This run uses the ASAP7 PDK with modified .lib files. The gates' delay, capacitance and power values were changed, so the results differ from those of the original ASAP7. The other PDK files (.lef, .gds, wire RC) are unchanged.

--- src/rtl/carry_lookahead_adder_3op_pipe_pkg.sv ---
// Shared types and helpers for the pipelined three-operand adder.
// The CSA helper works per bit, so callers loop it over any operand width.
package adder_pkg;

    localparam int RES_EXTRA         = 2;
    localparam int DEFAULT_WIDTH     = 16;
    localparam int DEFAULT_RES_WIDTH = DEFAULT_WIDTH + RES_EXTRA;

    typedef struct packed {
        logic g;
        logic p;
    } cla_gp_t;

    // Returns {carry, sum} of a 3:2 compressor.
    function automatic logic [1:0] csa32(input logic a, input logic b, input logic c);
        return {(a & b) | (a & c) | (b & c), a ^ b ^ c};
    endfunction

endpackage

--- src/rtl/carry_lookahead_adder_3op_pipe_if.sv ---
// Operand/result handshake bundle for the three-operand adder.
interface carry_lookahead_adder_3op_pipe_if #(
    parameter int WIDTH = 16
);
    logic             in_valid;
    logic             in_ready;
    logic [WIDTH-1:0] in1;
    logic [WIDTH-1:0] in2;
    logic [WIDTH-1:0] in3;
    logic             cin;
    logic             out_valid;
    logic             out_ready;
    logic [WIDTH-1:0] sum;
    logic             cout_1;
    logic             cout_2;

    modport master (
        output in_valid, in1, in2, in3, cin, out_ready,
        input  in_ready, out_valid, sum, cout_1, cout_2
    );

    modport slave (
        input  in_valid, in1, in2, in3, cin, out_ready,
        output in_ready, out_valid, sum, cout_1, cout_2
    );
endinterface

--- src/rtl/carry_lookahead_adder_3op_pipe_cla.sv ---
// Combinational carry-lookahead adder: lookahead inside each CLA_BLOCK group,
// ripple of group carries between groups. A short last group is allowed.
module carry_lookahead_adder_nbits
    import adder_pkg::*;
#(
    parameter int WIDTH     = 18,
    parameter int CLA_BLOCK = 4
) (
    input  logic [WIDTH-1:0] a_i,
    input  logic [WIDTH-1:0] b_i,
    input  logic             cin_i,
    output logic [WIDTH-1:0] sum_o
);
    localparam int NG = (WIDTH + CLA_BLOCK - 1) / CLA_BLOCK;

    logic [WIDTH-1:0] g;
    logic [WIDTH-1:0] p;
    logic [WIDTH-1:0] c;
    logic [NG-1:0]    gcin;
    cla_gp_t          acc;

    always_comb begin
        g       = a_i & b_i;
        p       = a_i ^ b_i;
        c       = '0;
        gcin    = '0;
        gcin[0] = cin_i;
        acc     = '{g: 1'b0, p: 1'b1};
        for (int gi = 0; gi < NG; gi++) begin
            acc = '{g: 1'b0, p: 1'b1};
            for (int j = 0; j < CLA_BLOCK; j++) begin
                if (gi * CLA_BLOCK + j < WIDTH) begin
                    // acc holds the prefix G/P of the bits below this one in the group
                    c[gi*CLA_BLOCK+j] = acc.g | (acc.p & gcin[gi]);
                    acc.g = g[gi*CLA_BLOCK+j] | (p[gi*CLA_BLOCK+j] & acc.g);
                    acc.p = acc.p & p[gi*CLA_BLOCK+j];
                end
            end
            if (gi < NG - 1) begin
                gcin[gi+1] = acc.g | (acc.p & gcin[gi]);
            end
        end
        sum_o = p ^ c;
    end

endmodule

--- src/rtl/carry_lookahead_adder_3op_pipe.sv ---
// Two-stage in1+in2+in3+cin adder: 3:2 CSA into S1, CLA into S2, valid/ready
// flow control at full throughput without a skid buffer.
module carry_lookahead_adder_3op_pipe
    import adder_pkg::*;
#(
    parameter int WIDTH     = 16,
    parameter int CLA_BLOCK = 4
) (
    input  logic                          clk,
    input  logic                          rst,
    carry_lookahead_adder_3op_pipe_if.slave bus
);
    localparam int RW = WIDTH + RES_EXTRA;

    logic             s1_adv;
    logic             s2_adv;
    logic             s1_valid_q;
    logic             s2_valid_q;
    logic [WIDTH-1:0] s1_s_d;
    logic [WIDTH-1:0] s1_c_d;
    logic [WIDTH-1:0] s1_s_q;
    logic [WIDTH-1:0] s1_c_q;
    logic             s1_cin_q;
    logic [RW-1:0]    res_d;
    logic [RW-1:0]    res_q;

    assign s2_adv       = !s2_valid_q || bus.out_ready;
    assign s1_adv       = !s1_valid_q || s2_adv;
    assign bus.in_ready = s1_adv;

    always_comb begin
        s1_s_d = '0;
        s1_c_d = '0;
        for (int i = 0; i < WIDTH; i++) begin
            {s1_c_d[i], s1_s_d[i]} = csa32(bus.in1[i], bus.in2[i], bus.in3[i]);
        end
    end

    // Carry vector has weight 2, so it enters the final adder shifted up one bit.
    carry_lookahead_adder_nbits #(
        .WIDTH     (RW),
        .CLA_BLOCK (CLA_BLOCK)
    ) u_cla (
        .a_i   ({2'b00, s1_s_q}),
        .b_i   ({1'b0, s1_c_q, 1'b0}),
        .cin_i (s1_cin_q),
        .sum_o (res_d)
    );

    always_ff @(posedge clk) begin
        if (rst) begin
            s1_valid_q <= 1'b0;
            s2_valid_q <= 1'b0;
            s1_s_q     <= '0;
            s1_c_q     <= '0;
            s1_cin_q   <= 1'b0;
            res_q      <= '0;
        end else begin
            if (s1_adv) begin
                s1_valid_q <= bus.in_valid;
                if (bus.in_valid) begin
                    s1_s_q   <= s1_s_d;
                    s1_c_q   <= s1_c_d;
                    s1_cin_q <= bus.cin;
                end
            end
            if (s2_adv) begin
                s2_valid_q <= s1_valid_q;
                if (s1_valid_q) begin
                    res_q <= res_d;
                end
            end
        end
    end

    assign bus.out_valid = s2_valid_q;
    assign bus.sum       = res_q[WIDTH-1:0];
    assign bus.cout_1    = res_q[WIDTH];
    assign bus.cout_2    = res_q[WIDTH+1];

endmodule

--- src/flat_wrapper.sv ---
// flat-port wrapper written by rule: the top's interface ports become plain ports
module carry_lookahead_adder_3op_pipe_flat import adder_pkg::*;
#(
    parameter int WIDTH     = 16,
    parameter int CLA_BLOCK = 4
)
  (clk, rst, bus_in_valid, bus_in1, bus_in2, bus_in3, bus_cin, bus_out_ready, bus_in_ready, bus_out_valid, bus_sum, bus_cout_1, bus_cout_2);
  carry_lookahead_adder_3op_pipe_if #(.WIDTH(WIDTH)) bus_i ();
  input  logic clk;
  input  logic rst;
  input wire logic [$bits(bus_i.in_valid)-1:0] bus_in_valid;
  input wire logic [$bits(bus_i.in1)-1:0] bus_in1;
  input wire logic [$bits(bus_i.in2)-1:0] bus_in2;
  input wire logic [$bits(bus_i.in3)-1:0] bus_in3;
  input wire logic [$bits(bus_i.cin)-1:0] bus_cin;
  input wire logic [$bits(bus_i.out_ready)-1:0] bus_out_ready;
  output wire logic [$bits(bus_i.in_ready)-1:0] bus_in_ready;
  output wire logic [$bits(bus_i.out_valid)-1:0] bus_out_valid;
  output wire logic [$bits(bus_i.sum)-1:0] bus_sum;
  output wire logic [$bits(bus_i.cout_1)-1:0] bus_cout_1;
  output wire logic [$bits(bus_i.cout_2)-1:0] bus_cout_2;
  assign bus_i.in_valid = bus_in_valid;
  assign bus_i.in1 = bus_in1;
  assign bus_i.in2 = bus_in2;
  assign bus_i.in3 = bus_in3;
  assign bus_i.cin = bus_cin;
  assign bus_i.out_ready = bus_out_ready;
  assign bus_in_ready = bus_i.in_ready;
  assign bus_out_valid = bus_i.out_valid;
  assign bus_sum = bus_i.sum;
  assign bus_cout_1 = bus_i.cout_1;
  assign bus_cout_2 = bus_i.cout_2;
  carry_lookahead_adder_3op_pipe #(.WIDTH(WIDTH), .CLA_BLOCK(CLA_BLOCK)) u_core (.clk(clk), .rst(rst), .bus(bus_i));
endmodule
--- config.mk ---
export PLATFORM = asap7
export DESIGN_NAME = carry_lookahead_adder_3op_pipe_flat
export DESIGN_NICKNAME = d
export VERILOG_FILES = /design/src/rtl/carry_lookahead_adder_3op_pipe_pkg.sv /design/src/rtl/carry_lookahead_adder_3op_pipe_if.sv /design/src/rtl/carry_lookahead_adder_3op_pipe_cla.sv /design/src/rtl/carry_lookahead_adder_3op_pipe.sv /design/src/flat_wrapper.sv
export SDC_FILE = /design/constraint.sdc
export NUM_CORES = 1
export LEC_CHECK = 0
export ABC_CLOCK_PERIOD_IN_PS = 330
export BC_NLDM_LIB_FILES = /design/modified/asap7sc7p5t_AO_RVT_FF_nldm_211120.lib /design/modified/asap7sc7p5t_INVBUF_RVT_FF_nldm_220122.lib /design/modified/asap7sc7p5t_OA_RVT_FF_nldm_211120.lib /design/modified/asap7sc7p5t_SIMPLE_RVT_FF_nldm_211120.lib /design/modified/asap7sc7p5t_SEQ_RVT_FF_nldm_220123.lib
export BUFFER_PORTS_ARGS = -buffer_cell BUFx2_ASAP7_75t_R
export CORE_MARGIN = 1.5
export CORE_UTILIZATION = 35
export CORNER = BC
export CTS_BUF_LIST = BUFx2_ASAP7_75t_R
export DETAILED_ROUTE_END_ITERATION = 12
export SLEW_MARGIN = 20
export SYNTH_ARGS = -nofsm -noshare
export SYNTH_HDL_FRONTEND = slang
export SYNTH_SLANG_ARGS = --single-unit
export TNS_END_PERCENT = 20
--- constraint.sdc ---
# times in ps, capacitances in fF
create_clock -name clk -period 330 [get_ports clk]
set_clock_uncertainty 15 [all_clocks]
set_input_delay 16.5 -clock clk [delete_from_list [all_inputs] [get_ports clk]]
set_output_delay 16.5 -clock clk [all_outputs]
set_load 2 [all_outputs]
--- asap7_excerpts/config.mk ---
# Some lines of asap7/config.mk
# The design's config.mk overrides what is set with ?=.
export DONT_USE_CELLS          = *x1p*_ASAP7* *xp*_ASAP7*
export DONT_USE_CELLS          += SDF* ICG*
export IO_PLACER_H             ?= M4
export IO_PLACER_V             ?= M5
export PLACE_DENSITY ?= 0.60
export MIN_ROUTING_LAYER       ?= M2
export MIN_CLK_ROUTING_LAYER   ?= M4
export MAX_ROUTING_LAYER       ?= M7
--- asap7_excerpts/tech.lef ---
# Some lines of asap7/lef/asap7_tech_1x_201209.lef
LAYER M2
  TYPE ROUTING ;
  DIRECTION HORIZONTAL ;
  WIDTH 0.018 ;
  PITCH 0.045 0.036 ;
END M2
LAYER M3
  TYPE ROUTING ;
  DIRECTION VERTICAL ;
  PITCH 0.036 ;
  WIDTH 0.018 ;
END M3
LAYER M4
  TYPE ROUTING ;
  DIRECTION HORIZONTAL ;
  PITCH 0.048 ;
  WIDTH 0.024 ;
END M4
LAYER M5
  TYPE ROUTING ;
  DIRECTION VERTICAL ;
  PITCH 0.048 ;
  WIDTH 0.024 ;
END M5
LAYER M6
  TYPE ROUTING ;
  DIRECTION HORIZONTAL ;
  PITCH 0.064 ;
  WIDTH 0.032 ;
END M6
LAYER M7
  TYPE ROUTING ;
  DIRECTION VERTICAL ;
  PITCH 0.064 ;
  WIDTH 0.032 ;
  TYPE ROUTING ;
  DIRECTION VERTICAL ;
END M7
# Some lines of asap7/lef/asap7sc7p5t_28_R_1x_220121a.lef
SITE asap7sc7p5t
  CLASS CORE ;
  SIZE 0.054 BY 0.270 ;
END asap7sc7p5t
--- asap7_excerpts/setRC.tcl ---
# Some lines of asap7/setRC.tcl
# Resistance in kohm and capacitance in fF, per um of wire. Final timing uses extracted values instead.
set_layer_rc -layer M2 -resistance 4.62311E-02 -capacitance 1.84542E-01
set_layer_rc -layer M3 -resistance 3.63251E-02 -capacitance 1.53955E-01
set_layer_rc -layer M4 -resistance 2.03083E-02 -capacitance 1.89434E-01
set_layer_rc -layer M5 -resistance 1.93005E-02 -capacitance 1.71593E-01
set_layer_rc -layer M6 -resistance 1.18619E-02 -capacitance 1.76146E-01
set_layer_rc -layer M7 -resistance 1.25311E-02 -capacitance 1.47030E-01
set_wire_rc -signal -resistance 3.23151E-02 -capacitance 1.73323E-01
set_wire_rc -clock -resistance 5.13971E-02 -capacitance 1.44549E-01
--- asap7_excerpts/modified/cells.lib ---
/* modified .lib: these are not the original PDK's values */
/* An excerpt, not the whole library; the values are the modified ones that the flow read. It holds,
   for a selection of cell families, the type with the most instances after synthesis of the first
   run. It also covers part of the worst setup path after synthesis of the first run. Some of that
   path's arcs have their delay table, with only the index points near the path's slews and loads.
   Where several tables fit an arc's edges, the slowest sets its delay; tables that set no delay on
   this path are left out. Further tables are examples, with their first few index points only.
   Units and nominal conditions, the same in each file, are given once. Other cells, attributes and
   tables are omitted. */
/* /design/modified/asap7sc7p5t_AO_RVT_FF_nldm_211120.lib (modified) */
library (asap7sc7p5t_AO_RVT_FF_nldm_211120) {
  delay_model : table_lookup;
  capacitive_load_unit (1,ff);
  leakage_power_unit : "1pW";
  time_unit : "1ps";
  voltage_unit : "1V";
  nom_voltage : 0.77;
  lu_table_template (delay_template_7x7_x1) {
    variable_1 : input_net_transition;
    variable_2 : total_output_net_capacitance;
  }
  cell (AO21x1_ASAP7_75t_R) {
    area : 0.08748;
    leakage_power () {
      value : 77.0942;
    }
    pin (Y) {
      direction : output;
      function : "(A1 * A2) + (B)";
      timing () {
        related_pin : "A1";
        timing_sense : positive_unate;
        timing_type : combinational;
        cell_fall (delay_template_7x7_x1) {
          index_1 ("5, 10");
          index_2 ("0.72, 1.44, 2.88");
          values ( \
            "8.98197, 10.3579, 12.7412", \
            "9.92225, 11.2973, 13.6837" \
          );
        }
      }
    }
    pin (A1) {
      direction : input;
      capacitance : 0.694409;
    }
    pin (A2) {
      direction : input;
      capacitance : 0.710274;
    }
    pin (B) {
      direction : input;
      capacitance : 0.710599;
    }
  }
}
/* /design/modified/asap7sc7p5t_INVBUF_RVT_FF_nldm_220122.lib (modified) */
library (asap7sc7p5t_INVBUF_RVT_FF_nldm_211120) {
  lu_table_template (delay_template_7x7_x1) {
    variable_1 : input_net_transition;
    variable_2 : total_output_net_capacitance;
  }
  cell (BUFx2_ASAP7_75t_R) {
    area : 0.0729;
    leakage_power () {
      value : 91.3275;
    }
    pin (Y) {
      direction : output;
      function : "A";
      timing () {
        related_pin : "A";
        timing_sense : positive_unate;
        timing_type : combinational;
        cell_rise (delay_template_7x7_x1) {
          index_1 ("5, 10");
          index_2 ("1.44, 2.88");
          values ( \
            "9.11143, 10.7535", \
            "10.2062, 11.8441" \
          );
        }
      }
    }
    pin (A) {
      direction : input;
      capacitance : 0.628976;
    }
  }
  cell (INVx1_ASAP7_75t_R) {
    area : 0.04374;
    leakage_power () {
      value : 32.6162;
    }
    pin (Y) {
      direction : output;
      function : "!A";
      timing () {
        related_pin : "A";
        timing_sense : negative_unate;
        timing_type : combinational;
        cell_rise (delay_template_7x7_x1) {
          index_1 ("5, 10");
          index_2 ("1.44, 2.88");
          values ( \
            "5.32916, 8.20395", \
            "6.57931, 9.44115" \
          );
        }
      }
    }
    pin (A) {
      direction : input;
      capacitance : 0.629019;
    }
  }
}
/* /design/modified/asap7sc7p5t_OA_RVT_FF_nldm_211120.lib (modified) */
library (asap7sc7p5t_OA_RVT_FF_nldm_211120) {
  lu_table_template (delay_template_7x7_x1) {
    variable_1 : input_net_transition;
    variable_2 : total_output_net_capacitance;
  }
  power_lut_template (power_template_7x7_x1) {
    variable_1 : input_transition_time;
    variable_2 : total_output_net_capacitance;
  }
  cell (OA211x2_ASAP7_75t_R) {
    area : 0.11664;
    leakage_power () {
      value : 125.252;
    }
    pin (Y) {
      direction : output;
      function : "(A1 * B * C) + (A2 * B * C)";
      internal_power () {
        related_pin : "C";
        when : "(!A1 * A2 * B)";
        rise_power (power_template_7x7_x1) {
          index_1 ("5, 10");
          index_2 ("1.44, 2.88");
          values ( \
            "0.290245, 0.297833", \
            "0.287554, 0.294884" \
          );
        }
      }
    }
    pin (A1) {
      direction : input;
      capacitance : 0.719751;
    }
    pin (A2) {
      direction : input;
      capacitance : 0.758657;
    }
    pin (B) {
      direction : input;
      capacitance : 0.581233;
    }
    pin (C) {
      direction : input;
      capacitance : 0.594857;
    }
  }
  cell (OA221x2_ASAP7_75t_R) {
    area : 0.23328;
    pin (Y) {
      direction : output;
      function : "(A1 * B1 * C) + (A1 * B2 * C) + (A2 * B1 * C) + (A2 * B2 * C)";
      timing () {
        related_pin : "B2";
        timing_sense : positive_unate;
        timing_type : combinational;
        when : "(A1 * !A2 * !B1 * C)";
        cell_fall (delay_template_7x7_x1) {
          index_1 ("5, 10, 20");
          index_2 ("2.88, 5.76");
          values ( \
            "16.1919, 19.0435", \
            "16.9735, 19.8235", \
            "18.8374, 21.6775" \
          );
        }
      }
    }
    pin (A1) {
      direction : input;
      capacitance : 1.27919;
    }
    pin (A2) {
      direction : input;
      capacitance : 1.36326;
    }
    pin (B1) {
      direction : input;
      capacitance : 1.25382;
    }
    pin (B2) {
      direction : input;
      capacitance : 1.34194;
    }
    pin (C) {
      direction : input;
      capacitance : 1.31085;
    }
  }
}
/* /design/modified/asap7sc7p5t_SIMPLE_RVT_FF_nldm_211120.lib (modified) */
library (asap7sc7p5t_SIMPLE_RVT_FF_nldm_250407) {
  lu_table_template (delay_template_7x7) {
    variable_1 : input_net_transition;
    variable_2 : total_output_net_capacitance;
  }
  power_lut_template (power_template_7x7) {
    variable_1 : input_transition_time;
    variable_2 : total_output_net_capacitance;
  }
  cell (AND2x2_ASAP7_75t_R) {
    area : 0.08748;
    cell_leakage_power : 130.687;
    leakage_power () {
      value : 130.687;
    }
    pin (Y) {
      direction : output;
      function : "(A * B)";
      timing () {
        related_pin : "A";
        timing_sense : positive_unate;
        timing_type : combinational;
        cell_rise (delay_template_7x7) {
          index_1 ("5, 10, 20");
          index_2 ("1.44, 2.88, 5.76");
          values ( \
            "9.67547, 11.3322, 14.1901", \
            "10.3213, 11.9764, 14.8305", \
            "11.4738, 13.1378, 16.0003" \
          );
        }
      }
    }
    pin (A) {
      direction : input;
      capacitance : 0.684288;
    }
    pin (B) {
      direction : input;
      capacitance : 0.698183;
    }
  }
  cell (FAx1_ASAP7_75t_R) {
    area : 0.20412;
    cell_leakage_power : 132.341;
    leakage_power () {
      value : 132.341;
    }
    pin (CON) {
      direction : output;
      function : "(!A * !B) + (!A * !CI) + (!B * !CI)";
      timing () {
        related_pin : "A";
        timing_sense : negative_unate;
        timing_type : combinational;
        when : "(B * !CI)";
        cell_rise (delay_template_7x7) {
          index_1 ("5, 10");
          index_2 ("0.72, 1.44");
          values ( \
            "9.12997, 11.5869", \
            "10.0103, 12.4755" \
          );
        }
      }
      internal_power () {
        related_pin : "CI";
        rise_power (power_template_7x7) {
          index_1 ("5, 10");
          index_2 ("0.72, 1.44");
          values ( \
            "0.783676, 0.789074", \
            "0.772144, 0.780607" \
          );
        }
      }
    }
    pin (SN) {
      direction : output;
      function : "(A * B * !CI) + (A * !B * CI) + (!A * B * CI) + (!A * !B * !CI)";
    }
    pin (A) {
      direction : input;
      capacitance : 2.45194;
    }
    pin (B) {
      direction : input;
      capacitance : 2.69038;
    }
    pin (CI) {
      direction : input;
      capacitance : 1.98155;
    }
  }
  cell (NAND2x1_ASAP7_75t_R) {
    area : 0.08748;
    cell_leakage_power : 116.106;
    leakage_power () {
      value : 116.106;
    }
    pin (Y) {
      direction : output;
      function : "(!A) + (!B)";
      timing () {
        related_pin : "B";
        timing_sense : negative_unate;
        timing_type : combinational;
        cell_rise (delay_template_7x7) {
          index_1 ("5, 10");
          index_2 ("0.72, 1.44");
          values ( \
            "5.60665, 7.48088", \
            "7.02348, 8.92475" \
          );
        }
      }
    }
    pin (A) {
      direction : input;
      capacitance : 1.43504;
    }
    pin (B) {
      direction : input;
      capacitance : 1.43713;
    }
  }
  cell (NOR3x2_ASAP7_75t_R) {
    area : 0.2916;
    cell_leakage_power : 112.489;
    leakage_power () {
      value : 112.489;
    }
    pin (Y) {
      direction : output;
      function : "(!A * !B * !C)";
      timing () {
        related_pin : "A";
        timing_sense : negative_unate;
        timing_type : combinational;
        cell_rise (delay_template_7x7) {
          index_1 ("5, 10");
          index_2 ("1.44, 2.88, 5.76");
          values ( \
            "6.56388, 8.54865, 12.3386", \
            "7.87668, 9.87053, 13.6779" \
          );
        }
      }
    }
    pin (A) {
      direction : input;
      capacitance : 3.88663;
    }
    pin (B) {
      direction : input;
      capacitance : 3.79949;
    }
    pin (C) {
      direction : input;
      capacitance : 3.52672;
    }
  }
  cell (OR2x2_ASAP7_75t_R) {
    area : 0.08748;
    pin (Y) {
      direction : output;
      function : "(A) + (B)";
      timing () {
        related_pin : "B";
        timing_sense : positive_unate;
        timing_type : combinational;
        cell_fall (delay_template_7x7) {
          index_1 ("20, 40");
          index_2 ("2.88, 5.76");
          values ( \
            "18.0826, 21.2876", \
            "21.7484, 25.0123" \
          );
        }
      }
    }
    pin (A) {
      direction : input;
      capacitance : 0.769319;
    }
    pin (B) {
      direction : input;
      capacitance : 0.766536;
    }
  }
  cell (OR3x1_ASAP7_75t_R) {
    area : 0.08748;
    cell_leakage_power : 80.0874;
    leakage_power () {
      value : 80.0874;
    }
    pin (Y) {
      direction : output;
      function : "(A) + (B) + (C)";
    }
    pin (A) {
      direction : input;
      capacitance : 0.875951;
    }
    pin (B) {
      direction : input;
      capacitance : 0.821671;
    }
    pin (C) {
      direction : input;
      capacitance : 0.865999;
    }
  }
  cell (XOR2x2_ASAP7_75t_R) {
    area : 0.16038;
    cell_leakage_power : 164.029;
    leakage_power () {
      value : 164.029;
    }
    pin (Y) {
      direction : output;
      function : "(A * !B) + (!A * B)";
      timing () {
        related_pin : "A";
        timing_sense : non_unate;
        timing_type : combinational;
        cell_fall (delay_template_7x7) {
          index_1 ("20, 40");
          index_2 ("1.44, 2.88");
          values ( \
            "24.1748, 26.8135", \
            "29.7267, 32.4468" \
          );
        }
      }
    }
    pin (A) {
      direction : input;
      capacitance : 0.965951;
    }
    pin (B) {
      direction : input;
      capacitance : 1.04929;
    }
  }
}
/* /design/modified/asap7sc7p5t_SEQ_RVT_FF_nldm_220123.lib (modified) */
library (asap7sc7p5t_SEQ_RVT_FF_nldm_220123) {
  lu_table_template (delay_template_7x7) {
    variable_1 : input_net_transition;
    variable_2 : total_output_net_capacitance;
  }
  power_lut_template (passive_power_template_7x1) {
    variable_1 : input_transition_time;
  }
  cell (DFFHQNx1_ASAP7_75t_R) {
    area : 0.2916;
    leakage_power () {
      value : 198.921;
    }
    pin (QN) {
      direction : output;
      function : "IQN";
      timing () {
        related_pin : "CLK";
        timing_sense : non_unate;
        timing_type : rising_edge;
        cell_fall (delay_template_7x7) {
          index_1 ("5, 10");
          index_2 ("2.88, 5.76");
          values ( \
            "36.162, 43.8702", \
            "37.4926, 45.2" \
          );
        }
      }
    }
    pin (CLK) {
      direction : input;
      capacitance : 0.54811;
      internal_power () {
        when : "(!D * !QN)";
        fall_power (passive_power_template_7x1) {
          index_1 ("5, 10");
          values ( \
            "0.649645, 0.644401" \
          );
        }
      }
    }
    pin (D) {
      direction : input;
      capacitance : 0.652417;
    }
    ff (IQN,IQNN) {
      clocked_on : "CLK";
      next_state : "!D";
    }
  }
}
The following results are with the modified .lib, not the original.
### Word level (Yosys, flattened, before mapping)

Index checks and enable logic that the tools add are counted.

| storage, ports and cells | value |
|---|---|
| output and inout port bits | 20 |
| input port bits | 53 |
| logic and storage cells | 197 |
| register bits after elaboration | 53 |

| operators by class | value |
|---|---|
| reduce and logical (&&, ||, !) cells | 6 |
| bitwise operators | 185 |

Operator list:

| operator | count |
|---|---|
| 1-bit AND | 89 |
| 1-bit OR | 61 |
| 1-bit XOR | 32 |
| 17-bit by 18-bit XOR with 18-bit output | 1 |
| 16-bit by 17-bit AND with 17-bit output | 1 |
| 16-bit by 17-bit XOR with 17-bit output | 1 |
| 2-bit AND reduction | 2 |
| 1-bit logical NOT | 2 |
| 1-bit logical OR | 2 |

### Logic depth before layout (Yosys ltp)

Gate-level depths: netlist of the first run.

| depth | value |
|---|---|
| word-level depth | 17 |
| gate-level depth with buffers | 14 |
| mapped depth without buffers | 14 |

### Cells and area by module

A second synthesis of the first run with hierarchy kept.

| unflattened totals | value |
|---|---|
| cells, all modules | 345 |
| area total of the unflattened synthesis | 45.183 µm² |

Modules (own cells, without submodules):

| module | instances | area each (µm²) | cells each |
|---|---|---|---|
| carry_lookahead_adder_3op_pipe | 1 | 34.117 | 251 |
| carry_lookahead_adder_nbits | 1 | 11.066 | 94 |

### Worst setup path after synthesis of the first run

OpenSTA, ideal clock, no wires.

| path | value |
|---|---|
| path kind | reg-to-reg |
| from | register u_core.s1_s_q[0] |
| to | register u_core.res_q[13] |
| stages on the path, launching flop included | 15 |
| slack | 70.8 ps |
| data required time | 302.1 ps |
| period minus slack after synthesis | 259.2 ps |
| data arrival time | 231.3 ps |
| path buffers | 0 |
| cells stage by stage | DFFHQNx1 -> OR2x2 -> MAJx2 -> MAJx2 -> INVx1 -> FAx1 -> MAJx2 -> OA221x2 -> OA31x2 -> MAJx2 -> AO21x1 -> FAx1 -> XOR2x2 -> NAND2x1 -> OA211x2 |

| on the way | value |
|---|---|
| cells in the longest elaborated chain, start to end | 15 |
| elaborated cells on any way between the ends | 20 |

Ends and longest elaborated chain:

| item | line | text |
|---|---|---|
| start, declared | carry_lookahead_adder_3op_pipe.sv:21 | `logic [WIDTH-1:0] s1_s_q;` |
| start signal, assigned | carry_lookahead_adder_3op_pipe.sv:62 | `s1_s_q <= s1_s_d;` |
| 16-bit by 17-bit AND with 17-bit output | carry_lookahead_adder_3op_pipe_cla.sv:23 | `g = a_i & b_i;` |
| 1-bit AND | carry_lookahead_adder_3op_pipe_cla.sv:35 | `acc.g = g[gi*CLA_BLOCK+j] \| (p[gi*CLA_BLOCK+j] & acc.g);` |
| 1-bit OR | carry_lookahead_adder_3op_pipe_cla.sv:35 |  |
| 1-bit AND | carry_lookahead_adder_3op_pipe_cla.sv:35 |  |
| 1-bit OR | carry_lookahead_adder_3op_pipe_cla.sv:35 |  |
| 1-bit AND | carry_lookahead_adder_3op_pipe_cla.sv:35 |  |
| 1-bit OR | carry_lookahead_adder_3op_pipe_cla.sv:35 |  |
| 1-bit OR (*) | carry_lookahead_adder_3op_pipe_cla.sv:40 | `gcin[gi+1] = acc.g \| (acc.p & gcin[gi]);` |
| 1-bit AND (*) | carry_lookahead_adder_3op_pipe_cla.sv:40 |  |
| 1-bit OR (*) | carry_lookahead_adder_3op_pipe_cla.sv:40 |  |
| 1-bit AND (*) | carry_lookahead_adder_3op_pipe_cla.sv:40 |  |
| 1-bit OR (*) | carry_lookahead_adder_3op_pipe_cla.sv:40 |  |
| 1-bit AND (*) | carry_lookahead_adder_3op_pipe_cla.sv:34 | `c[gi*CLA_BLOCK+j] = acc.g \| (acc.p & gcin[gi]);` |
| 1-bit OR (*) | carry_lookahead_adder_3op_pipe_cla.sv:34 |  |
| 17-bit by 18-bit XOR with 18-bit output (*) | carry_lookahead_adder_3op_pipe_cla.sv:43 | `sum_o = p ^ c;` |
| end signal, assigned | carry_lookahead_adder_3op_pipe.sv:70 | `res_q <= res_d;` |
| end, declared | carry_lookahead_adder_3op_pipe.sv:25 | `logic [RW-1:0] res_q;` |

Every way passes the cells marked *; elsewhere a longest branch is shown, timed or not.
A chain may end at the register's enable or synchronous reset.

### Final worst setup path of the first run

Same ends and word-level chain as after synthesis.

### Use of the excerpt's cells after synthesis of the first run

Cells by type:

| cell | count | total area (µm²) |
|---|---|---|
| INVx1 | 63 | 2.756 |
| DFFHQNx1 | 53 | 15.455 |
| OA211x2 | 49 | 5.715 |
| NAND2x1 | 36 | 3.149 |
| FAx1 | 21 | 4.287 |
| AO21x1 | 11 | 0.962 |
| XOR2x2 | 10 | 1.604 |
| BUFx2 | 10 | 0.729 |
| OR3x1 | 9 | 0.787 |
| AND2x2 | 6 | 0.525 |
| OR2x2 | 5 | 0.437 |
| NOR3x2 | 2 | 0.583 |
| OA221x2 | 1 | 0.233 |
| types not in the excerpt (23) | 51 | 7.100 |
| total | 327 | 44.323 |

### Worst setup path after synthesis of the first run, arc by arc

OpenSTA, ideal clock, no wires.

| start of the path | value |
|---|---|
| path kind | reg-to-reg |
| clock arrival at the launching flip-flop | 0.0 ps |

Arcs:

| cell | timing arc | edge in and out | input transition (ps) | fanout | output load (fF) | arc delay (ps) |
|---|---|---|---|---|---|---|
| DFFHQNx1 | CLK->QN | rise->fall | 0.0 | 3 | 3.20 | 35.7 |
| OR2x2 | B->Y | fall->fall | 22.8 | 2 | 3.74 | 19.6 |
| MAJx2 | C->Y | fall->fall | 10.8 | 1 | 1.29 | 13.5 |
| MAJx2 | C->Y | fall->fall | 5.8 | 1 | 0.63 | 11.9 |
| INVx1 | A->Y | fall->rise | 4.6 | 1 | 2.45 | 7.2 |
| FAx1 | A->CON | rise->fall | 12.1 | 2 | 3.74 | 16.4 |
| MAJx2 | C->Y | fall->fall | 28.6 | 2 | 2.61 | 17.6 |
| OA221x2 | B2->Y | fall->fall | 7.9 | 3 | 2.94 | 16.7 |
| OA31x2 | A1->Y | fall->fall | 8.8 | 2 | 2.26 | 12.2 |
| MAJx2 | C->Y | fall->fall | 7.4 | 2 | 2.32 | 14.1 |
| AO21x1 | A1->Y | fall->fall | 7.4 | 1 | 2.45 | 12.5 |
| FAx1 | A->CON | fall->rise | 9.6 | 1 | 0.89 | 10.5 |
| XOR2x2 | A->Y | rise->fall | 20.9 | 1 | 1.44 | 24.4 |
| NAND2x1 | B->Y | fall->rise | 8.9 | 1 | 0.58 | 6.4 |
| OA211x2 | B->Y | rise->rise | 12.7 | 1 | 0.65 | 12.6 |

| at the end point | value |
|---|---|
| data arrival time | 231.3 ps |
| data required time | 302.1 ps |
| slack | 70.8 ps |

The following results are with the modified .lib, not the original.
==> impl_summary.md, run 1 <==
Layout
The top cell types in the final layout, fill and taps aside, are 182 x BUFx2_ASAP7_75t_R, 63 x INVx1_ASAP7_75t_R, 53 x DFFHQNx1_ASAP7_75t_R. The library cell used most frequently in the layout, excluding fill and tap cells, is BUFx2_ASAP7_75t_R. The post-route netlist has about three fifths of its cells at a drive strength greater than 1. The final core utilization is between 40% and 50%.

At the end of the flow, the number of nets in the layout was 570. The synthesis-to-finish area growth is 32.8%. The count of placed standard cells in the final layout, fillers left out is approximately 580. The repair_antennas step left the layout with diodes totalling 0.

Power
The total power divided by cell area is about 11,000 nW/um^2. The leakage power is between 40 and 50 nW. Across the VDD grid, the largest voltage drop is around 3900 uV.

Logic synthesis
The sequential share of the synthesized area is 34.9%. The count of cell types in the netlist is 36. The adder and majority cell fraction of the synthesized area is about 12%. The commonest register cell after synthesis is DFFHQNx1_ASAP7_75t_R. The synthesized netlist devotes 20.7% of its cell area to compound gates. Synthesis produced a netlist with a net count of about 400.

The basic-gate share of the synthesized area counting and, or, nand and nor cells is approximately 15%. For this run, asynchronously set or reset flops after synthesis account for 0%. The post-synthesis area per instance is roughly 0.14 um^2. The summed instance area of the synthesized netlist is about 44 um^2. The yosys synthesis warning count is 1.

The gate count after technology mapping is between 300 and 400. The largest family of logic cells by synthesized area is compound AO/OA/AOI/OAI gates. The XOR/XNOR share of the synthesized area is 8.12%. In this run, synthesis produced a sequential element count of 53.

Global route
The number of global-route vias before repair is about 3,400. The sum of overflow across all layers after global routing is 0. Global routing consumed, over all layers together, around 5.4% of the routing resources. Entering global routing, the biggest net connects 50 pins. The first global-routing pass estimated 1.50 mm of wire.

Routing
In the routed layout, each cell is associated on average with a via count of 5.67. The via count is ~3,300. The number of DRC markers after the initial detailed-route iteration is 78. Wires add up to between 800 and 900 um. The number of iterations in the first detailed-routing pass is 3.

Dividing the detail-routed wire length by the instance count gives roughly 1.5 um. For this run, design rule violations remaining after detail routing come to 0. The amount of wire on M4 after detailed routing is approximately 57 um. The detailed router put a total of approximately 330 um of wire on M2. Summed over all nets, wire length on M3 after detailed routing comes to ~430 um. In this run the remaining antenna-violating nets after routing total 0.

Die
The I/O pin total is 73. The area inside the core boundary is between 100 and 150 um^2. In this run the core area contains 41 standard-cell rows. The die width is roughly 14 um. The initial utilization of the core area, before any placement, comes to about 36%. The die is 14.3 um tall. The floorplan step defined a die boundary enclosing about 200 um^2.

STA
For the final routed database, the setup TNS stands at 0 ps. Based on the critical path, the design can be clocked at up to 3.78 GHz. The number of hold violations in the final report is 0. Setup repair after global routing left no endpoint under its margin. The final count of negative-setup-slack endpoints is 0. The clock period minus final worst setup slack is 264 ps. The post-route worst hold slack is approximately 1.4 ps. Of the available clock period, the critical path in the final layout requires 80.1%.

The actual transition at the worst max-transition pin is between 150 and 200 ps. Headroom to the max-slew limit came out at 41.1%. The number of pins exceeding their max-slew limit in the final report was 0.

Place
The congestion estimate from routability-driven global placement came to slightly above 0.5. The HPWL reported at the end of detailed placement is 628 um. The count of input and output buffers is between 70 and 80. Including well taps, the total number of placed cells is 466.

Worst setup path
For the worst setup path, the data required time is ~340 ps. The startpoint type of the worst setup path is a flop. Across all register-to-register paths, the minimum setup slack is 66 ps. The launch instance of the worst register-to-register path is u_core.s1_s_q[0]$_SDFFE_PP0P_. STA classifies the critical path endpoint as a flop.

The critical path is of the reg -> reg type. Of all nets on the critical path, the largest fanout is 3. The critical register-to-register path endpoint is u_core.res_q[13]$_SDFFE_PP0P_. Data arrives at the worst endpoint at about 280 ps. The number of cells on the worst reg-to-reg path is 14.

Clock tree
The clock net in this run drives a total of 53 sinks. The number of buffers added by the clock tree synthesis step is 5. The clock insertion delay at the later pin of the skew report is roughly 32 ps. After clock tree synthesis, the clock-pin slew on the worst setup and hold paths is 27 ps. TritonCTS built the clock tree. The clock passes through at most 2 buffers. Buffers added to address setup during post-CTS repair amount to 0.

The clock root buffer is BUFx2_ASAP7_75t_R. The H-tree depth is 2.

Flow run
The max-capacitance violation count is 0.

Worst hold path
The startpoint identified for the worst hold timing path is bus_in3[5]. Counting instances, the worst hold path has a depth of 5. The destination of the worst hold path is u_core.s1_c_q[5]$_SDFFE_PP0P_.

In this run the worst hold path is classified as in -> reg.

Run status
The run finished with clean final reports.
[cells in the mapped netlist, types with 4 or more instances]
library cell,count,area share (%)
INVx1_ASAP7_75t_R,63,6.2
DFFHQNx1_ASAP7_75t_R,53,35
OA211x2_ASAP7_75t_R,49,13
NAND2x1_ASAP7_75t_R,36,7.1
FAx1_ASAP7_75t_R,21,9.7
AO21x1_ASAP7_75t_R,11,2.2
BUFx2_ASAP7_75t_R,10,1.6
XOR2x2_ASAP7_75t_R,10,3.6
OR3x1_ASAP7_75t_R,9,1.8
MAJx2_ASAP7_75t_R,8,2.4
XNOR2x2_ASAP7_75t_R,7,2.5
AND2x2_ASAP7_75t_R,6,1.2
OR2x2_ASAP7_75t_R,5,0.99
BUFx3_ASAP7_75t_R,4,0.79
XNOR2x1_ASAP7_75t_R,4,1.6
[repair_timing]
| action | CTS | global route |
|---|---|---|
| gates resized for setup | 0 | 0 |
| hold buffers | 102 | 3 |
| endpoints found under the hold margin | 39 | 3 |
| setup endpoints to repair | 0 | 0 |
[metal layers]
layer | part of all wire, % | up-vias | GRT usage [%]
M1 | - | 1354 | -
M3 | 49 | 124 | 11.0
M7 | 0 | - | 0
M2 | 38 | 1758 | 11.1
M6 | 0 | 0 | 0
M5 | 6.2 | 0 | 2.26
M4 | 6.5 | 47 | 2.00
[where the power goes]
part           internal, W  switching, W  leakage, nW  total, W
logic             0.000153     0.0000982         29.8  0.000251
registers         0.000236     0.0000255         11.3  0.000262
clock network    0.0000297     0.0000818        0.342  0.000111
[sequential cells by signal, summed over array words and instances (netlist names)]
register	cells
u_core.res_q	18
u_core.s1_s_q	16
u_core.s1_valid_q	1
u_core.bus.out_valid	1
u_core.s1_cin_q	1
u_core.s1_c_q	16
[cell families after synthesis]
| group | count (synthesis) |
|---|---|
| AOI/OAI and AO/OA | 77 |
| DFF | 53 |
| buffers and inverters | 80 |
| and+or+nand+nor | 66 |
| xor gates and xnor gates | 22 |
| adders and majority gates | 29 |
[worst max-delay path, cell delays in order, from the launching register on]
cell	delay [ps]
DFFHQNx1_ASAP7_75t_R	42
OR2x2_ASAP7_75t_R	20
MAJx2_ASAP7_75t_R	14
MAJx2_ASAP7_75t_R	12
INVx1_ASAP7_75t_R	7
FAx1_ASAP7_75t_R	17
MAJx2_ASAP7_75t_R	18
OA221x2_ASAP7_75t_R	17
OA31x2_ASAP7_75t_R	12
MAJx2_ASAP7_75t_R	14
AO21x1_ASAP7_75t_R	13
FAx1_ASAP7_75t_R	11
XOR2x2_ASAP7_75t_R	25
NAND2x1_ASAP7_75t_R	7
OA211x2_ASAP7_75t_R	14
[how the worst max path moves through the flow]
stage,start,endpoint,slack [ps],depth (start not counted)
after floorplan,u_core.s1_s_q[0]$_SDFFE_PP0P_,u_core.res_q[13]$_SDFFE_PP0P_,71,14
after global placement,u_core.s1_s_q[0]$_SDFFE_PP0P_,u_core.res_q[13]$_SDFFE_PP0P_,64,14
after detailed placement,u_core.s1_s_q[0]$_SDFFE_PP0P_,u_core.res_q[13]$_SDFFE_PP0P_,63,14
after CTS,u_core.s1_s_q[0]$_SDFFE_PP0P_,u_core.res_q[13]$_SDFFE_PP0P_,65,14
after global routing,u_core.s1_s_q[0]$_SDFFE_PP0P_,u_core.res_q[13]$_SDFFE_PP0P_,57,14
final,u_core.s1_s_q[0]$_SDFFE_PP0P_,u_core.res_q[13]$_SDFFE_PP0P_,66,14
[through the flow]
step | setup slack, ps | power [W] | cell area (um^2)
after global placement | 64.4 | 0.000469 | 50.7
after detailed placement | 62.5 | 0.000470 | 50.7
after CTS | 65.0 | 0.000627 | 58.6
final | 65.5 | 0.000625 | 58.9
after floorplan | 70.8 | 0.000428 | 44.3
after global routing | 56.6 | 0.000647 | 58.9
[layout make-up]
cell class                 instances  area [um^2]
clock buffer                       5        0.365
clock inverter                     3        0.190
fill                             639         65.5
inverter                          63         2.76
multi-input combinational        194         24.6
sequential                        53         15.5
tap                               82         2.39
timing repair buffer             179         13.1
No activity file was read; power rests on OpenSTA's default activity.
==> inputs of run 2 (changes only) <==
--- a/config.mk
+++ b/config.mk
@@ -5,7 +5,7 @@
 export SDC_FILE = /design/constraint.sdc
 export NUM_CORES = 1
 export LEC_CHECK = 0
-export ABC_CLOCK_PERIOD_IN_PS = 330
+export ABC_CLOCK_PERIOD_IN_PS = 215
 export BC_NLDM_LIB_FILES = /design/modified/asap7sc7p5t_AO_RVT_FF_nldm_211120.lib /design/modified/asap7sc7p5t_INVBUF_RVT_FF_nldm_220122.lib /design/modified/asap7sc7p5t_OA_RVT_FF_nldm_211120.lib /design/modified/asap7sc7p5t_SIMPLE_RVT_FF_nldm_211120.lib /design/modified/asap7sc7p5t_SEQ_RVT_FF_nldm_220123.lib
 export BUFFER_PORTS_ARGS = -buffer_cell BUFx2_ASAP7_75t_R
 export CORE_MARGIN = 1.5
==> constraint.sdc (replaced) <==
# times in ps, capacitances in fF
create_clock -name clk -period 215 [get_ports clk]
set_clock_uncertainty 15 [all_clocks]
set_input_delay 10.75 -clock clk [delete_from_list [all_inputs] [get_ports clk]]
set_output_delay 10.75 -clock clk [all_outputs]
set_load 2 [all_outputs]
The following results are with the modified .lib, not the original.
==> run 2 against run 1 <==
The run now ends with setup timing unresolved. Register-to-register slack worse by 97 ps. Sequential power up 49%. Clock-buffer cell count up 1. Sequential share of layout area decreased by 2.2 points. Clock power increased by 51%. Maximum frequency up 7.3%. Critical path depth did not move. Highest routed layer unchanged.
==> impl_summary.md, run 2 (synthesis gave the netlist of run 1 again) <==
Global route
The busiest layer in global routing is M2 (unchanged). The M4 track demand over resource in global routing is 1.79% (was 2.00%). The maximum number of pins on one net before global-route repair is 28 (was 50).

The sum of overflow across all layers after global routing is 0 (unchanged). The M2 usage was 13.3% (was 11.1%). The number of global-route vias before repair came to 3,444 (was 3,379). The wire length of the first global-routing pass is 1.60 mm (was 1.50 mm).

The aggregate global-route resource usage was 5.88% (was 5.40%). The M3 usage in global routing came to 11.6% (was 11.0%).

STA
The clock period minus final worst setup slack is 247 ps (was 264 ps). The worst slew margin relative to its limit is 70.7% (was 41.1%). The number of pins exceeding their max-slew limit in the final report came to 0 (unchanged). RSZ-0062 raised after global routing: yes (was no).

The number of hold violations in the final report is 0 (unchanged). The worst setup margin was -31.5 ps (was 65.5 ps). The final worst-path cycle share was 115% (was 80.1%). The final count of negative-setup-slack endpoints is 8 (was 0).

The setup TNS is -96.1 ps (was 0 ps). The highest clock rate is 4.06 GHz (was 3.78 GHz). The actual transition at the worst max-transition pin is 93.8 ps (was 188 ps).

The post-route worst hold slack came to 2.21 ps (was 1.43 ps).

Die
The die outline height is 14.3 um (unchanged). The die width is 14.3 um (unchanged). The die area is 203 um^2 (unchanged). The placement row count is 41 (unchanged).

The starting utilization of the core area is 35.6% (unchanged). The I/O pin total is 73 (unchanged). The area inside the core boundary came to 124 um^2 (unchanged).

Clock tree
The clock sink count is 53 (unchanged). The number of buffers added by the clock tree synthesis step is 5 (unchanged). The maximum clock insertion buffer count is 2 (unchanged).

The clock insertion delay at the later pin of the skew report is 30 ps (was 32 ps). The clock root buffer is BUFx2_ASAP7_75t_R (unchanged). The clock slew at the register clock pins of the worst setup and hold paths came to 24 ps (was 27 ps).

The H-tree depth was 2 (unchanged). The CTS tree is built (unchanged).

Routing
The wire length per cell is 1.59 um (was 1.50 um). The number of iterations in the first detailed-routing pass was 4 (was 3). The via count was 3,620 (was 3,283). The amount of wire on M4 after detailed routing came to 63 um (was 57 um). The number of DRC markers after the initial detailed-route iteration is 112 (was 78).

The total wire length after detailed routing is 1.02 mm (was 871 um). The routed length on M3 is 513 um (was 431 um). The count of antenna-violating nets left after detailed routing is 0 (unchanged).

The residual DRC count is 0 (unchanged). The length of routed wiring on M2 was 404 um (was 328 um). The number of vias per cell after detailed routing was 5.62 (was 5.67).

Layout
The number of inserted filler cells in the final layout is 620 (was 639). The proportion of layout cells with a drive suffix above 1 is 63.3% (was 58.1%). The number of nets in the layout is 636 (was 570). The footprint of the multi-input gates came to 24.6 um^2 (about the same). The count of antenna diodes in the layout is 0 (unchanged). The post-layout instance area was 64.1 um^2 (was 58.9 um^2).

The most common cell after layout, fill and taps aside is BUFx2_ASAP7_75t_R (unchanged). Commonest cells after routing, fill and taps aside: 224 x BUFx2_ASAP7_75t_R, 62 x INVx1_ASAP7_75t_R, 53 x DFFHQNx1_ASAP7_75t_R (was 182 x BUFx2_ASAP7_75t_R, 63 x INVx1_ASAP7_75t_R, 53 x DFFHQNx1_ASAP7_75t_R). Largest registers: u_core.res_q x18, u_core.s1_c_q x16, u_core.s1_s_q x16 (unchanged). The largest register by flop count is u_core.res_q (unchanged). The number of flip-flops in the largest register is 18 (unchanged). The synthesis-to-finish area growth is 44.7% (was 32.8%). The combined flip-flop and latch cell area was 15.5 um^2 (unchanged).

Power
The sequential share of power is 38.6% (was 41.9%). The combinational share of power is 44.8% (was 40.3%). The internal cell power is 0.000687 W (was 0.000419 W).

The net switching power figure was 0.000324 W (was 0.000205 W). The total power divided by cell area is 15,800 nW/um^2 (was 10,600 nW/um^2). The clock group share of total power is 16.6% (was 17.8%). The leakage power is 46.2 nW (was 41.4 nW).

The switching share of power is 32.1% (was 32.9%). The worst ir drop on vdd was 5810 uV (was 3890 uV).

Worst setup path
The buffer and inverter count on the worst path came to 1 (unchanged). The worst endpoint data arrival time is 256 ps (was 276 ps). The data required time at the worst endpoint is 224 ps (was 341 ps).

Critical-path cell list: OR2x2 > MAJx2 > MAJx2 > INVx2 > FAx1 > MAJx2 > OA221x2 > OA31x2 > MAJx2 > AO21x2 > FAx1 > XOR2x2 > NAND2x1 > OA211x2 (was OR2x2 > MAJx2 > MAJx2 > INVx1 > FAx1 > MAJx2 > OA221x2 > OA31x2 > MAJx2 > AO21x1 > FAx1 > XOR2x2 > NAND2x1 > OA211x2). The delay contributed by the slowest stage of the critical path was 37 ps (was 42 ps). The most repeated library cell on the critical path is MAJx2_ASAP7_75t_R (unchanged). The kind of cell adding the most delay to the critical path is adder cells (unchanged). The critical path capture point type was a flop (unchanged).

The critical-path cell with the highest stage delay is DFFHQNx1_ASAP7_75t_R (unchanged). The critical setup path kind is reg -> reg (unchanged). The startpoint type of the worst setup path is a flop (unchanged). The maximum fanout along the worst path is 2 (was 3).

Run status
Run status: finished, violations left (was finished clean). The checks that failed: setup timing.

Place
The routability congestion estimate from global placement was 0.548 (was 0.511). The placed instance area came to 52.9 um^2 (was 50.7 um^2). The HPWL reported at the end of detailed placement was 714 um (was 628 um). The count of input and output buffers came to 72 (unchanged).

Flow run
The max-capacitance violation count is 0 (unchanged).

Worst hold path
The kind of path behind the tightest hold check is in -> reg (unchanged).
[run 2: changes by cell type in the layout (fill, tap and decap cells not counted), sizes merged]
| cell | delta |
|---|---|
| BUF | +67 |
| INV | -2 |
[run 2: through the flow]
| stage | setup WS [ps] | cells | total power [W] | utilization [%] |
|---|---|---|---|---|
| global route | -37.4 | 644 | 0.00104 | 51.6 |
| floorplan | -42.4 | 327 | 0.000657 | - |
| finish | -31.5 | 644 | 0.00101 | 51.6 |
| CTS | -31.0 | 600 | 0.000985 | 49.0 |
| detailed placement | -36.5 | 490 | 0.000746 | 42.5 |
| global placement | -34.3 | 490 | 0.000744 | 42.5 |
[run 2: layout make-up]
type	count	area share, %
tap	82	3.73
clock buffer	6	0.682
timing repair buffer	245	28.6
multi-input combinational	194	38.4
clock inverter	1	0.0910
sequential	53	24.1
inverter	63	4.32
[run 2: power groups by stage]
stage | clock network (W) | registers (W) | logic [W]
floorplan | 0 | 0.000408 | 0.000249
global route | 0.000181 | 0.000393 | 0.000471
global placement | 0 | 0.000402 | 0.000342
finish | 0.000168 | 0.000391 | 0.000453
detailed placement | 0 | 0.000403 | 0.000343
CTS | 0.000170 | 0.000391 | 0.000424
[run 2: final timing paths]
check,start,to,slack (ps),depth (start not counted)
hold reg to reg,u_core.res_q[11]$_SDFFE_PP0P_,u_core.res_q[11]$_SDFFE_PP0P_,21,2
hold / removal,bus_in3[11],u_core.s1_s_q[11]$_SDFFE_PP0P_,2,6
setup / recovery,u_core.s1_s_q[0]$_SDFFE_PP0P_,u_core.res_q[13]$_SDFFE_PP0P_,-32,14
setup reg to reg,u_core.s1_s_q[0]$_SDFFE_PP0P_,u_core.res_q[13]$_SDFFE_PP0P_,-32,14
[run 2: metal layers]
metal / part of all wire [%] / vias up
M1: - / 1489
M6: 0 / 0
M2: 40 / 1925
M4: 6.2 / 45
M7: 0 / -
M3: 50 / 161
M5: 3.9 / 0
[run 2: tightest hold or removal path: stages]
cell,delay (ps)
BUFx2_ASAP7_75t_R,9
FAx1_ASAP7_75t_R,7
BUFx2_ASAP7_75t_R,8
INVx1_ASAP7_75t_R,3
BUFx2_ASAP7_75t_R,8
OA211x2_ASAP7_75t_R,13
[run 2: what timing repair did]
item / 4_1_cts / 5_1_grt
hold buffers: 102 / 44
setup endpoints to repair: 8 / 8
pin swaps: 15 / 2
endpoints found under the hold margin: 39 / 15
setup buffers: 1 / 0
gates cloned: 0 / 0
gates resized for setup: 1 / 0
==> inputs of run 3 (changes only) <==
--- a/config.mk
+++ b/config.mk
@@ -8,13 +8,15 @@
 export ABC_CLOCK_PERIOD_IN_PS = 215
 export BC_NLDM_LIB_FILES = /design/modified/asap7sc7p5t_AO_RVT_FF_nldm_211120.lib /design/modified/asap7sc7p5t_INVBUF_RVT_FF_nldm_220122.lib /design/modified/asap7sc7p5t_OA_RVT_FF_nldm_211120.lib /design/modified/asap7sc7p5t_SIMPLE_RVT_FF_nldm_211120.lib /design/modified/asap7sc7p5t_SEQ_RVT_FF_nldm_220123.lib
 export BUFFER_PORTS_ARGS = -buffer_cell BUFx2_ASAP7_75t_R
-export CORE_MARGIN = 1.5
+export CORE_MARGIN = 1.2
 export CORE_UTILIZATION = 35
 export CORNER = BC
-export CTS_BUF_LIST = BUFx2_ASAP7_75t_R
+export CTS_BUF_LIST = BUFx8_ASAP7_75t_R
 export DETAILED_ROUTE_END_ITERATION = 12
 export SLEW_MARGIN = 20
 export SYNTH_ARGS = -nofsm -noshare
 export SYNTH_HDL_FRONTEND = slang
+export SYNTH_HIERARCHICAL = 1
+export SYNTH_MINIMUM_KEEP_SIZE = 0
 export SYNTH_SLANG_ARGS = --single-unit
 export TNS_END_PERCENT = 20
The following results are with the modified .lib, not the original.
==> run 3 against run 2 <==
The flow finishes with violations (hold timing, setup timing). Synthesized area is 1.9% higher. Clock power grew 73%. Die area fell by 6.8%. Synthesized cell count is 5.5% higher. First-iteration DRC count fell by 7.1%.
==> impl_summary.md, run 3 <==
Die
The area inside the core boundary is 125 um^2 (was 124 um^2). The starting utilization of the core area is 36.2% (was 35.6%). The I/O pin total was 73 (unchanged). The placement row count is 41 (unchanged). The die width was 13.8 um (was 14.3 um). The die area is 189 um^2 (was 203 um^2). The die outline height was 13.8 um (was 14.3 um).

Clock tree
The CTS tree is built (unchanged). The H-tree depth came to 2 (unchanged). The clock root buffer is BUFx8_ASAP7_75t_R (was BUFx2_ASAP7_75t_R). The clock slew at the register clock pins of the worst setup and hold paths is 11 ps (was 24 ps). The clock sink count is 53 (unchanged).

The number of buffers added by the clock tree synthesis step came to 5 (unchanged). The maximum clock insertion buffer count came to 2 (unchanged). The clock insertion delay at the later pin of the skew report is 27 ps (was 30 ps).

Logic synthesis
The post-synthesis area per instance is 0.131 um^2 (was 0.136 um^2). The share of Yosys cell area claimed by the top area cell type came to 34.2% (was 34.9%). The cell taking the most area after synthesis is DFFHQNx1_ASAP7_75t_R (unchanged). The commonest register cell after synthesis is DFFHQNx1_ASAP7_75t_R (unchanged). Commonest cells post-synth: 76 x INVx1_ASAP7_75t_R, 53 x DFFHQNx1_ASAP7_75t_R, 35 x AOI21x1_ASAP7_75t_R, 33 x AO21x1_ASAP7_75t_R, 23 x FAx1_ASAP7_75t_R (was 63 x INVx1_ASAP7_75t_R, 53 x DFFHQNx1_ASAP7_75t_R, 49 x OA211x2_ASAP7_75t_R, 36 x NAND2x1_ASAP7_75t_R, 21 x FAx1_ASAP7_75t_R).

The gate count after technology mapping is 345 (was 327). The post-synthesis async set-or-reset flop share was 0% (unchanged). The count of cell types in the netlist is 34 (was 36). The summed instance area of the synthesized netlist is 45.2 um^2 (was 44.3 um^2).

Cell types occupying the most area after synthesis: DFFHQNx1_ASAP7_75t_R 34%, FAx1_ASAP7_75t_R 10%, AOI21x1_ASAP7_75t_R 9.0% (was DFFHQNx1_ASAP7_75t_R 35%, OA211x2_ASAP7_75t_R 13%, FAx1_ASAP7_75t_R 9.7%). The sequential share of the synthesized area is 34.2% (was 34.9%). The most used standard cell by instance count after synthesis is INVx1_ASAP7_75t_R (unchanged).

The yosys synthesis warning count is 34 (was 1). The flop and latch count out of synthesis was 53 (unchanged).

STA
The final worst-path cycle share is 112% (was 115%). The worst setup margin came to -25.7 ps (was -31.5 ps). The number of pins exceeding their max-slew limit in the final report is 0 (unchanged). The highest clock rate is 4.16 GHz (was 4.06 GHz).

The setup TNS is -91.2 ps (was -96.1 ps). The actual transition at the worst max-transition pin is 86.1 ps (was 93.8 ps). The final count of negative-setup-slack endpoints is 9 (was 8).

The post-route worst hold slack is -0.711 ps (was 2.21 ps). The clock period minus final worst setup slack came to 241 ps (was 247 ps). The worst slew margin relative to its limit is 73.1% (was 70.7%). The number of hold violations in the final report was 1 (was 0). RSZ-0062 raised after global routing: yes (unchanged).

Global route
The sum of overflow across all layers after global routing is 0 (unchanged). The aggregate global-route resource usage is 5.79% (was 5.88%). The wire length of the first global-routing pass is 1.48 mm (was 1.60 mm). The maximum number of pins on one net before global-route repair was 35 (was 28).

The number of global-route vias before repair was 3,455 (was 3,444).

Layout
The number of flip-flops in the largest register is 18 (unchanged). The count of antenna diodes in the layout is 0 (unchanged). The post-layout instance area came to 64.7 um^2 (was 64.1 um^2). Commonest cells after routing, fill and taps aside: 206 x BUFx2_ASAP7_75t_R, 77 x INVx1_ASAP7_75t_R, 53 x DFFHQNx1_ASAP7_75t_R (was 224 x BUFx2_ASAP7_75t_R, 62 x INVx1_ASAP7_75t_R, 53 x DFFHQNx1_ASAP7_75t_R). Largest registers: u_core/res_q x18, u_core/s1_c_q x16, u_core/s1_s_q x16 (was u_core.res_q x18, u_core.s1_c_q x16, u_core.s1_s_q x16). The largest register by flop count is u_core/res_q (was u_core.res_q). The number of nets in the layout is 647 (was 636). The count of placed standard cells in the final layout, fillers left out is 654 (was 644). The most common cell after layout, fill and taps aside is BUFx2_ASAP7_75t_R (unchanged). The number of inserted filler cells in the final layout is 638 (was 620). The proportion of layout cells with a drive suffix above 1 is 54.2% (was 63.3%). The synthesis-to-finish area growth is 43.3% (was 44.7%).

Routing
The residual DRC count came to 0 (unchanged). The amount of wire on M4 after detailed routing was 54 um (was 63 um). The length of routed wiring on M2 is 357 um (was 404 um). The number of iterations in the first detailed-routing pass was 4 (unchanged). The total wire length after detailed routing is 880 um (was 1.02 mm).

The top layer used by detailed routing is M5 (unchanged). The via count is 3,506 (was 3,620). The count of antenna-violating nets left after detailed routing came to 0 (unchanged). The routed length on M3 is 421 um (was 513 um). The wire length per cell was 1.35 um (was 1.59 um). The number of vias per cell after detailed routing is 5.36 (was 5.62). The number of DRC markers after the initial detailed-route iteration is 104 (was 112).

Power
The total power divided by cell area came to 17,400 nW/um^2 (was 15,800 nW/um^2). The post-layout total power came to 0.00113 W (was 0.00101 W). The leakage power was 44.1 nW (was 46.2 nW). The worst ir drop on vdd was 7410 uV (was 5810 uV).

Run status
Run status: finished, violations left (unchanged). Violations in the final reports: hold timing, setup timing (was setup timing).

Worst setup path
The delay contributed by the slowest stage of the critical path is 33 ps (was 37 ps). The most repeated library cell on the critical path is MAJx2_ASAP7_75t_R (unchanged). The critical-path cell with the highest stage delay is DFFHQNx1_ASAP7_75t_R (unchanged). Critical-path cell list: INVx1 > MAJx2 > MAJx2 > FAx1 > INVx1 > FAx1 > MAJx2 > AO221x1 > AND2x2 > OA21x2 > MAJx2 > FAx1 > XOR2x2 > OR3x1 > OA211x2 (was OR2x2 > MAJx2 > MAJx2 > INVx2 > FAx1 > MAJx2 > OA221x2 > OA31x2 > MAJx2 > AO21x2 > FAx1 > XOR2x2 > NAND2x1 > OA211x2). The data required time at the worst endpoint came to 224 ps (about the same). The startpoint type of the worst setup path is a flop (unchanged). The critical path capture point type is a flop (unchanged). The worst endpoint data arrival time was 250 ps (was 256 ps). The critical setup path kind is reg -> reg (unchanged). The maximum fanout along the worst path is 2 (unchanged).

Flow run
The max-capacitance violation count came to 0 (unchanged).

Place
The routability congestion estimate from global placement is 0.568 (was 0.548). The count of input and output buffers is 72 (unchanged). The HPWL reported at the end of detailed placement came to 646 um (was 714 um).

The cell count after placement is 510 (was 490). The placed instance area is 53.6 um^2 (was 52.9 um^2).

Worst hold path
The kind of path behind the tightest hold check was in -> reg (unchanged).
## run 3: timing repair
item / 4_1_cts / 5_1_grt
setup endpoints to repair: 10 / 12
resized for setup: 1 / 0
pin swaps: 11 / 3
setup buffers: 1 / 1
hold buffers: 107 / 27
hold endpoints to repair: 34 / 8
## run 3: area by class of cell
class | instances | area (um^2) | area share (%)
multi-input cells | 197 | 24.8 | 38.3
repair buffers | 232 | 17.4 | 26.8
tie cells | 5 | 0.219 | 0.338
clock buffers | 6 | 1.05 | 1.62
clock inverters | 2 | 0.131 | 0.203
inverters | 77 | 3.38 | 5.22
well taps | 82 | 2.39 | 3.69
flip-flops and latches | 53 | 15.5 | 23.9
## run 3: cells by family (layout without fill, tap and decap cells)
| kind of cell | count (synthesis) | count (layout) | synth area share (%) |
|---|---|---|---|
| adders and majority gates | 32 | 32 | 13.0 |
| buffers and inverters | 94 | 317 | 11.0 |
| xor gates and xnor gates | 23 | 23 | 8.36 |
| AOI/OAI and AO/OA | 102 | 102 | 25.1 |
| and+or+nand+nor | 40 | 40 | 8.23 |
| other | 1 | 5 | 0.0968 |
| DFF | 53 | 53 | 34.2 |
## run 3: metrics by stage
stage	util [%]	setup slack, ps
after floorplan	-	-30.9
after global placement	42.9	-24.6
after detailed placement	42.9	-26.4
final	51.8	-25.7
after CTS	50.2	-26.2
after global routing	51.8	-32.0
## run 3: report_power, final
group | switching, W | internal, W | total [W]
registers | 0.0000186 | 0.000367 | 0.000386
clock network | 0.000130 | 0.000162 | 0.000291
logic | 0.000188 | 0.000263 | 0.000451
## run 3: final timing paths
path	startpoint	end	slack, ps	depth (start not counted)
max	u_core/s1_s_q[0]$_SDFFE_PP0P_	u_core/res_q[13]$_SDFFE_PP0P_	-26	15
min reg2reg	u_core/s1_c_q[10]$_SDFFE_PP0P_	u_core/s1_c_q[10]$_SDFFE_PP0P_	14	1
max reg2reg	u_core/s1_s_q[0]$_SDFFE_PP0P_	u_core/res_q[13]$_SDFFE_PP0P_	-26	15
min	bus_in1[4]	u_core/s1_c_q[4]$_SDFFE_PP0P_	-0.7	5
## run 3: critical path, delay by kind of cell (launching register included)
family	cells	cell delay [ps]
XOR/XNOR	1	22
buffers and inverters	2	16
flip-flops	1	33
AND/OR/NAND/NOR	2	27
adder cells (fa/ha/maj)	7	81
AO/OA/AOI/OAI	3	43
## run 3: routing by layer
layer,global-route usage (%),vias up
M4,1.81,41
M1,-,1501
M2,12.8,1835
M7,0,-
M6,0,0
M3,11.1,129
M5,2.64,0
